==> src/rtl/writeback_commit_buffer_if.sv <==
// Writeback/commit bus: memory-stage enqueue handshake, regfile write lanes,
// commit records, forwarding queries and occupancy.
// Optional macro WB_RETIRE_COUNTER_EN adds retired_count / retire_stall_cycles.
interface writeback_commit_buffer_if #(
   parameter int XLEN         = 64,
   parameter int DEPTH        = 4,
   parameter int COMMIT_WIDTH = 2
);
   logic                                in_valid;
   logic                                in_ready;
   logic [31:0]                         in_inst;
   logic [XLEN-1:0]                     in_pc;
   logic [XLEN-1:0]                     in_value;
   logic                                in_wen;
   logic                                in_jump;
   logic                                commit_hold;
   logic [COMMIT_WIDTH-1:0]             rf_we;
   logic [COMMIT_WIDTH-1:0][4:0]        rf_waddr;
   logic [COMMIT_WIDTH-1:0][XLEN-1:0]   rf_wdata;
   logic [COMMIT_WIDTH-1:0]             commit_valid;
   logic [COMMIT_WIDTH-1:0][31:0]       commit_inst;
   logic [COMMIT_WIDTH-1:0][XLEN-1:0]   commit_pc;
   logic [COMMIT_WIDTH-1:0]             commit_jump;
   logic [1:0][4:0]                     fwd_raddr;
   logic [1:0]                          fwd_hit;
   logic [1:0][XLEN-1:0]                fwd_data;
   logic [$clog2(DEPTH):0]              count;
`ifdef WB_RETIRE_COUNTER_EN
   logic [63:0]                         retired_count;
   logic [31:0]                         retire_stall_cycles;
`endif

   // environment side: drives the memory stage, hold and queries
   modport master (
      output in_valid, in_inst, in_pc, in_value, in_wen, in_jump,
      output commit_hold, fwd_raddr,
      input  in_ready, rf_we, rf_waddr, rf_wdata,
      input  commit_valid, commit_inst, commit_pc, commit_jump,
      input  fwd_hit, fwd_data,
`ifdef WB_RETIRE_COUNTER_EN
      input  retired_count, retire_stall_cycles,
`endif
      input  count
   );

   // buffer side
   modport slave (
      input  in_valid, in_inst, in_pc, in_value, in_wen, in_jump,
      input  commit_hold, fwd_raddr,
      output in_ready, rf_we, rf_waddr, rf_wdata,
      output commit_valid, commit_inst, commit_pc, commit_jump,
      output fwd_hit, fwd_data,
`ifdef WB_RETIRE_COUNTER_EN
      output retired_count, retire_stall_cycles,
`endif
      output count
   );
endinterface

==> src/rtl/writeback_commit_buffer.sv <==
// In-order writeback/retirement buffer. One entry enqueued per cycle, up to
// COMMIT_WIDTH oldest entries retired per cycle, youngest-writer forwarding
// for two source registers over buffered and incoming entries.
// Optional macro WB_RETIRE_COUNTER_EN adds retirement and stall counters.
module writeback_commit_buffer #(
   parameter int XLEN         = 64,
   parameter int DEPTH        = 4,
   parameter int COMMIT_WIDTH = 2
) (
   input logic                       clk,
   input logic                       reset,
   writeback_commit_buffer_if.slave  bus
);
   localparam int PW = $clog2(DEPTH);
   localparam int CB = PW + 1;

   typedef struct packed {
      logic [31:0]     inst;
      logic [XLEN-1:0] pc;
      logic [XLEN-1:0] value;
      logic            wen;
      logic            jump;
   } entry_t;

   entry_t                           mem [DEPTH];
   logic [DEPTH-1:0]                 e_vld;
   logic [CB-1:0]                    head, tail, occ, n_ret;
   logic                             full, enq;
   logic [COMMIT_WIDTH-1:0][PW-1:0]  lane_idx;
   logic [COMMIT_WIDTH-1:0][4:0]     lane_rd;
   logic [COMMIT_WIDTH-1:0]          lane_wen, lane_live, rf_we_c;
   logic [1:0]                       fwd_hit_c;
   logic [1:0][XLEN-1:0]             fwd_data_c;

   // occupancy from wrap-bit pointers; full when only the wrap bit differs
   assign occ  = tail - head;
   assign full = (head[PW] != tail[PW]) && (head[PW-1:0] == tail[PW-1:0]);
   assign bus.in_ready = !full && !reset;
   assign enq  = bus.in_valid && bus.in_ready;
   assign bus.count = occ;

   // retire count: min(occupancy, COMMIT_WIDTH) unless held or in reset
   always_comb begin
      n_ret = '0;
      if (!reset && !bus.commit_hold)
         n_ret = (occ > CB'(COMMIT_WIDTH)) ? CB'(COMMIT_WIDTH) : occ;
   end

   // commit lanes read straight from storage, lane 0 = head (oldest)
   for (genvar i = 0; i < COMMIT_WIDTH; i++) begin : g_lane
      entry_t ent;
      assign lane_idx[i]          = head[PW-1:0] + PW'(i);
      assign ent                  = mem[lane_idx[i]];
      assign lane_live[i]         = n_ret > CB'(i);
      assign lane_rd[i]           = ent.inst[11:7];
      assign lane_wen[i]          = ent.wen;
      assign bus.commit_valid[i]  = lane_live[i];
      assign bus.commit_inst[i]   = ent.inst;
      assign bus.commit_pc[i]     = ent.pc;
      assign bus.commit_jump[i]   = ent.jump;
      assign bus.rf_waddr[i]      = ent.inst[11:7];
      assign bus.rf_wdata[i]      = ent.value;
   end

   // regfile write enables; an older lane yields to a younger lane writing the same rd
   always_comb begin
      rf_we_c = '0;
      for (int i = 0; i < COMMIT_WIDTH; i++) begin
         rf_we_c[i] = lane_live[i] && lane_wen[i] && (lane_rd[i] != 5'd0);
         for (int j = 0; j < COMMIT_WIDTH; j++)
            if (j > i && lane_live[j] && lane_wen[j] && lane_rd[j] == lane_rd[i])
               rf_we_c[i] = 1'b0;
      end
   end
   assign bus.rf_we = rf_we_c;

   // forwarding: scan oldest to youngest so the last match wins, incoming entry last
   always_comb begin
      logic [PW-1:0] idx;
      idx        = '0;
      fwd_hit_c  = '0;
      fwd_data_c = '0;
      if (!reset) begin
         for (int q = 0; q < 2; q++) begin
            if (bus.fwd_raddr[q] != 5'd0) begin
               for (int k = 0; k < DEPTH; k++) begin
                  idx = head[PW-1:0] + PW'(k);
                  if (CB'(k) < occ && e_vld[idx] && mem[idx].wen &&
                      mem[idx].inst[11:7] == bus.fwd_raddr[q]) begin
                     fwd_hit_c[q]  = 1'b1;
                     fwd_data_c[q] = mem[idx].value;
                  end
               end
               if (enq && bus.in_wen && bus.in_inst[11:7] == bus.fwd_raddr[q]) begin
                  fwd_hit_c[q]  = 1'b1;
                  fwd_data_c[q] = bus.in_value;
               end
            end
         end
      end
   end
   assign bus.fwd_hit  = fwd_hit_c;
   assign bus.fwd_data = fwd_data_c;

   // pointers and entry valid bits; retiring slots never alias the tail slot (no enqueue when full)
   always_ff @(posedge clk) begin
      if (reset) begin
         head  <= '0;
         tail  <= '0;
         e_vld <= '0;
      end else begin
         for (int i = 0; i < COMMIT_WIDTH; i++)
            if (lane_live[i]) e_vld[lane_idx[i]] <= 1'b0;
         if (enq) begin
            e_vld[tail[PW-1:0]] <= 1'b1;
            tail <= tail + CB'(1);
         end
         head <= head + n_ret;
      end
   end

   // entry payload storage, written at tail on enqueue
   always_ff @(posedge clk) begin
      if (enq)
         mem[tail[PW-1:0]] <= '{inst: bus.in_inst, pc: bus.in_pc, value: bus.in_value,
                                wen: bus.in_wen, jump: bus.in_jump};
   end

`ifdef WB_RETIRE_COUNTER_EN
   logic [63:0] retired_q;
   logic [31:0] stall_q;

   // retirement total and cycles where hold blocked a non-empty buffer
   always_ff @(posedge clk) begin
      if (reset) begin
         retired_q <= '0;
         stall_q   <= '0;
      end else begin
         retired_q <= retired_q + 64'(n_ret);
         if (bus.commit_hold && occ != '0) stall_q <= stall_q + 32'd1;
      end
   end
   assign bus.retired_count       = retired_q;
   assign bus.retire_stall_cycles = stall_q;
`endif
endmodule
==> src/flat_wrapper.sv <==
// flat-port wrapper written by rule: the top's interface ports become plain ports
module writeback_commit_buffer_flat 
#(
   parameter int XLEN         = 64,
   parameter int DEPTH        = 4,
   parameter int COMMIT_WIDTH = 2
)
  (clk, reset, bus_in_valid, bus_in_inst, bus_in_pc, bus_in_value, bus_in_wen, bus_in_jump, bus_commit_hold, bus_fwd_raddr, bus_in_ready, bus_rf_we, bus_rf_waddr, bus_rf_wdata, bus_commit_valid, bus_commit_inst, bus_commit_pc, bus_commit_jump, bus_fwd_hit, bus_fwd_data, bus_count);
  writeback_commit_buffer_if #(.XLEN(XLEN), .DEPTH(DEPTH), .COMMIT_WIDTH(COMMIT_WIDTH)) bus_i ();
  input logic clk;
  input logic reset;
  input wire logic [$bits(bus_i.in_valid)-1:0] bus_in_valid;
  input wire logic [$bits(bus_i.in_inst)-1:0] bus_in_inst;
  input wire logic [$bits(bus_i.in_pc)-1:0] bus_in_pc;
  input wire logic [$bits(bus_i.in_value)-1:0] bus_in_value;
  input wire logic [$bits(bus_i.in_wen)-1:0] bus_in_wen;
  input wire logic [$bits(bus_i.in_jump)-1:0] bus_in_jump;
  input wire logic [$bits(bus_i.commit_hold)-1:0] bus_commit_hold;
  input wire logic [$bits(bus_i.fwd_raddr)-1:0] bus_fwd_raddr;
  output wire logic [$bits(bus_i.in_ready)-1:0] bus_in_ready;
  output wire logic [$bits(bus_i.rf_we)-1:0] bus_rf_we;
  output wire logic [$bits(bus_i.rf_waddr)-1:0] bus_rf_waddr;
  output wire logic [$bits(bus_i.rf_wdata)-1:0] bus_rf_wdata;
  output wire logic [$bits(bus_i.commit_valid)-1:0] bus_commit_valid;
  output wire logic [$bits(bus_i.commit_inst)-1:0] bus_commit_inst;
  output wire logic [$bits(bus_i.commit_pc)-1:0] bus_commit_pc;
  output wire logic [$bits(bus_i.commit_jump)-1:0] bus_commit_jump;
  output wire logic [$bits(bus_i.fwd_hit)-1:0] bus_fwd_hit;
  output wire logic [$bits(bus_i.fwd_data)-1:0] bus_fwd_data;
  output wire logic [$bits(bus_i.count)-1:0] bus_count;
  assign bus_i.in_valid = bus_in_valid;
  assign bus_i.in_inst = bus_in_inst;
  assign bus_i.in_pc = bus_in_pc;
  assign bus_i.in_value = bus_in_value;
  assign bus_i.in_wen = bus_in_wen;
  assign bus_i.in_jump = bus_in_jump;
  assign bus_i.commit_hold = bus_commit_hold;
  assign bus_i.fwd_raddr = bus_fwd_raddr;
  assign bus_in_ready = bus_i.in_ready;
  assign bus_rf_we = bus_i.rf_we;
  assign bus_rf_waddr = bus_i.rf_waddr;
  assign bus_rf_wdata = bus_i.rf_wdata;
  assign bus_commit_valid = bus_i.commit_valid;
  assign bus_commit_inst = bus_i.commit_inst;
  assign bus_commit_pc = bus_i.commit_pc;
  assign bus_commit_jump = bus_i.commit_jump;
  assign bus_fwd_hit = bus_i.fwd_hit;
  assign bus_fwd_data = bus_i.fwd_data;
  assign bus_count = bus_i.count;
  writeback_commit_buffer #(.XLEN(XLEN), .DEPTH(DEPTH), .COMMIT_WIDTH(COMMIT_WIDTH)) u_core (.clk(clk), .reset(reset), .bus(bus_i));
endmodule
==> config.mk <==
export PLATFORM = ihp-sg13g2
export DESIGN_NAME = writeback_commit_buffer_flat
export DESIGN_NICKNAME = d
export VERILOG_FILES = /design/src/rtl/writeback_commit_buffer_if.sv /design/src/rtl/writeback_commit_buffer.sv /design/src/flat_wrapper.sv
export SDC_FILE = /design/constraint.sdc
export NUM_CORES = 2
export LEC_CHECK = 0
export ABC_AREA = 1
export BUFFER_PORTS_ARGS = -buffer_cell sg13g2_buf_2
export CORE_ASPECT_RATIO = 0.9
export CORE_UTILIZATION = 40
export CTS_CLUSTER_DIAMETER = 100
export DETAILED_ROUTE_END_ITERATION = 7
export RECOVER_POWER = 50
export SLEW_MARGIN = 20
export SYNTH_ARGS = -nofsm -noshare
export SYNTH_HDL_FRONTEND = slang
export SYNTH_SLANG_ARGS = --single-unit
==> constraint.sdc <==
create_clock -name clk -period 3 [get_ports clk]
set_clock_uncertainty 0.2 [all_clocks]
set_input_delay 0.6 -clock clk [delete_from_list [all_inputs] [get_ports clk]]
set_output_delay 0.6 -clock clk [all_outputs]
set_load 0.005 [all_outputs]
==> impl_results.md <==
* Drt via density at 6.00
* Peak Freq at 0.318 GHz
* CTS root buffer: buf_16
* TritonCTS Sinks at 658
* Minimum clock period after layout at 3140 ps
* Synthesized area per cell at 13.5 µm²
* Mapped Cells at 6004
* I/O Buffers at 645
* Tot Pwr at 29400 µW
* FF+latch count, synth at 658
* IO Count at 646
* CTS Buf Count at 102
* Worst setup EP type: output port
* Die Wd at 509 µm
* Slowest stage delay, CP at 260 ps
* Area leader, netlist: dfrbpq_1
* Largest net degree at the start of global routing at 17
* RSZ-0062 raised after global routing: yes
* Commonest non-fill, non-tap cell in the layout: nand2_1
* R2R setup slack at 560 ps
* Clock slew at reported path FFs at 30 ps
* Cell Area, Synth at 0.0810 mm²
* Slowest cell on the critical path: dfrbpq_2
* Worst-skew pair later-pin latency at 350 ps
* Clock buffer depth at 3
* CP required at 2200 ps
* Dominant cells by area after synthesis: dfrbpq_1, o21ai_1, nand2_1, a22oi_1, nor2_1
* Pre-Repair DR Iteration Count at 5
* Routed wire per std cell at 29.0 µm
* Max-slew violations at 0
* Status: finished with violations
* Initial Util at 40.4%
* DP HPWL at 186000 µm
* Fill count at 11500
* Cell mode on critical path: nand2_2
* H-tree depth at 4
* Setup TNS at -8650 ps
* Post-synthesis sequential area ratio at 39.8%
* Post-synth top area share at 39.8%
* Synth warn at 1
* Path type of the worst min-delay path: reg -> reg
* Max VDD drop at 0.0167 V
* Top_reg_cell synth: dfrbpq_1
* Leakage Power at 6.70 µW
* Routed Antenna Nets at 0
* Tap cells at 0
* Worst-Margin Slew at 474 ps
* Yosys cell types at 35
* GRT Util Overall at 12.2%
* Crit path cell chain: buf_8 > buf_16 > nand2_1 > nand2_1 > nand2_2 > nand2_2 > buf_2 > nand2_2 > nand2_2 > nand2_2 > nor2b_2 > nand3_1 > buf_4 > buf_16 > buf_1 > buf_8 > inv_8 > nor2_1 > nor2_1 > nor2b_1 > nor2b_1 > nor2b_2 > buf_2
* CP Max Fanout at 8
* Overflow after GRT at 0
* TritonCTS clock tree: done
* Die area at 0.235 mm²
* Critical path arrival at 2340 ps
* Pins over their fanout limit at 1
* RePlAce Congestion at 0.560
* Startpoint types: flip-flop
* Rows at 112
* Setup ws final at -142 ps
* Slew HR at 81.1%
* Power per cell area at 280 mW/mm²
* CORE AREA at 0.201 mm²
* DRC at 0
* Vias in the first global route at 46100
* Setup violators final at 127
* Chip height at 462 µm
* Share of layout cells above drive strength 1 at 23.5%
* Area delta synth->final at 29.7%
* Antenna Cells at 0
* Initial antenna violation count at 2
* # nets final at 8135
* DR iter-0 viols at 3213
* Crit share post-route at 105%
* Critical path type: reg -> out
* Vias at 47800
* Dpl ws at -111 ps
* Final hold viol count at 0
* First-pass GRT wire length at 339000 µm
* Final wirelength at 231000 µm
* Most frequent cells in the layout: nand2_1, o21ai_1, buf_2
* # hold bufs at CTS at 0
* Failing checks: max-fanout violations, negative setup slack
* Max-Cap Viols at 0
[registers in the layout, summed over array words and instances (netlist names)]
signal        cells
u_core.e_vld      4
u_core.mem      648
u_core.tail       3
u_core.head       3
[path summary, 6_finish.rpt]
kind / cells past startpoint / startpoint / end
setup / recovery: 23 / u_core.head[0] / bus_fwd_data[16]
hold / removal: 2 / u_core.mem[0][56] / u_core.mem[0][56]
setup reg to reg: 13 / u_core.head[0] / u_core.mem[3][20]
hold reg to reg: 2 / u_core.mem[0][56] / u_core.mem[0][56]
[worst max-delay path: cells and delay by family, from the launching register on]
kind / cells / cell delay (ps)
buffers and inverters: 9 / 770
DFF: 1 / 260
and+or+nand+nor: 14 / 970
[synthesized netlist by cell type (3+ instances only)]
| cell | number |
|---|---|
| a21oi_1 | 282 |
| o21ai_1 | 1094 |
| nor2b_2 | 114 |
| buf_1 | 144 |
| xnor2_1 | 40 |
| dfrbpq_1 | 658 |
| nor2_1 | 468 |
| buf_16 | 18 |
| nor3_1 | 9 |
| nand2b_1 | 65 |
| a22oi_1 | 368 |
| buf_2 | 266 |
| buf_8 | 53 |
| a21o_1 | 3 |
| nand3_1 | 178 |
| a21oi_2 | 89 |
| nor2_2 | 28 |
| mux2_1 | 65 |
| nor2b_1 | 211 |
| buf_4 | 69 |
| nand2_1 | 1286 |
| xor2_1 | 9 |
| inv_2 | 8 |
| nor4_1 | 3 |
| nand4_1 | 29 |
| inv_1 | 266 |
| nand2_2 | 169 |
[kinds of logic after synthesis]
kind of cell              synth area share (%)
xor gates and xnor gates                 0.878
muxes                                     1.46
DFF                                       39.8
AOI/OAI and AO/OA                         22.0
and+or+nand+nor                           25.9
buffers and inverters                     10.0
other                                  0.00896
[power breakdown]
part           total, µW  switching [µW]  internal [µW]
registers          14600             757          13900
clock network       8420            2800           5610
logic               6390            3680           2710
total              29400            7240          22200
[routing by layer]
metal,vias up,global-route usage [%],routed length (µm)
Metal1,23800,-,-
Metal2,22100,28.7,114000
Metal3,1838,19.9,103000
Metal4,27,0.731,13600
Metal5,-,0.104,654
[cell type report]
class	count	area, µm²	area share [%]
multi-input combinational	4516	41700	39.7
clock buffer	116	5260	5.01
timing repair buffer	1744	19400	18.5
inverter	279	1650	1.57
tie	658	4780	4.54
sequential	658	32200	30.7
clock inverter	4	25.4	0.0242
[through the flow]
step | instance area, µm² | instances | hold slack, ps | utilization [%]
finish | 105000 | 7975 | 86.4 | 52.4
global route | 105000 | 7975 | 69.8 | 52.4
CTS | 103000 | 7930 | 89.4 | 51.6
detailed placement | 93500 | 7699 | 81.4 | 46.6
global placement | 93500 | 7699 | 78.0 | 46.6
floorplan | 85800 | 6661 | 67.6 | -
[repair_timing]
action | 4_1_cts | 5_1_grt
gates resized for setup | 552 | 228
pin swaps | 164 | 90
setup endpoints to repair | 367 | 274
setup buffers | 114 | 66
endpoints found under the hold margin | 0 | 0
(Power assumes the default switching activity.)
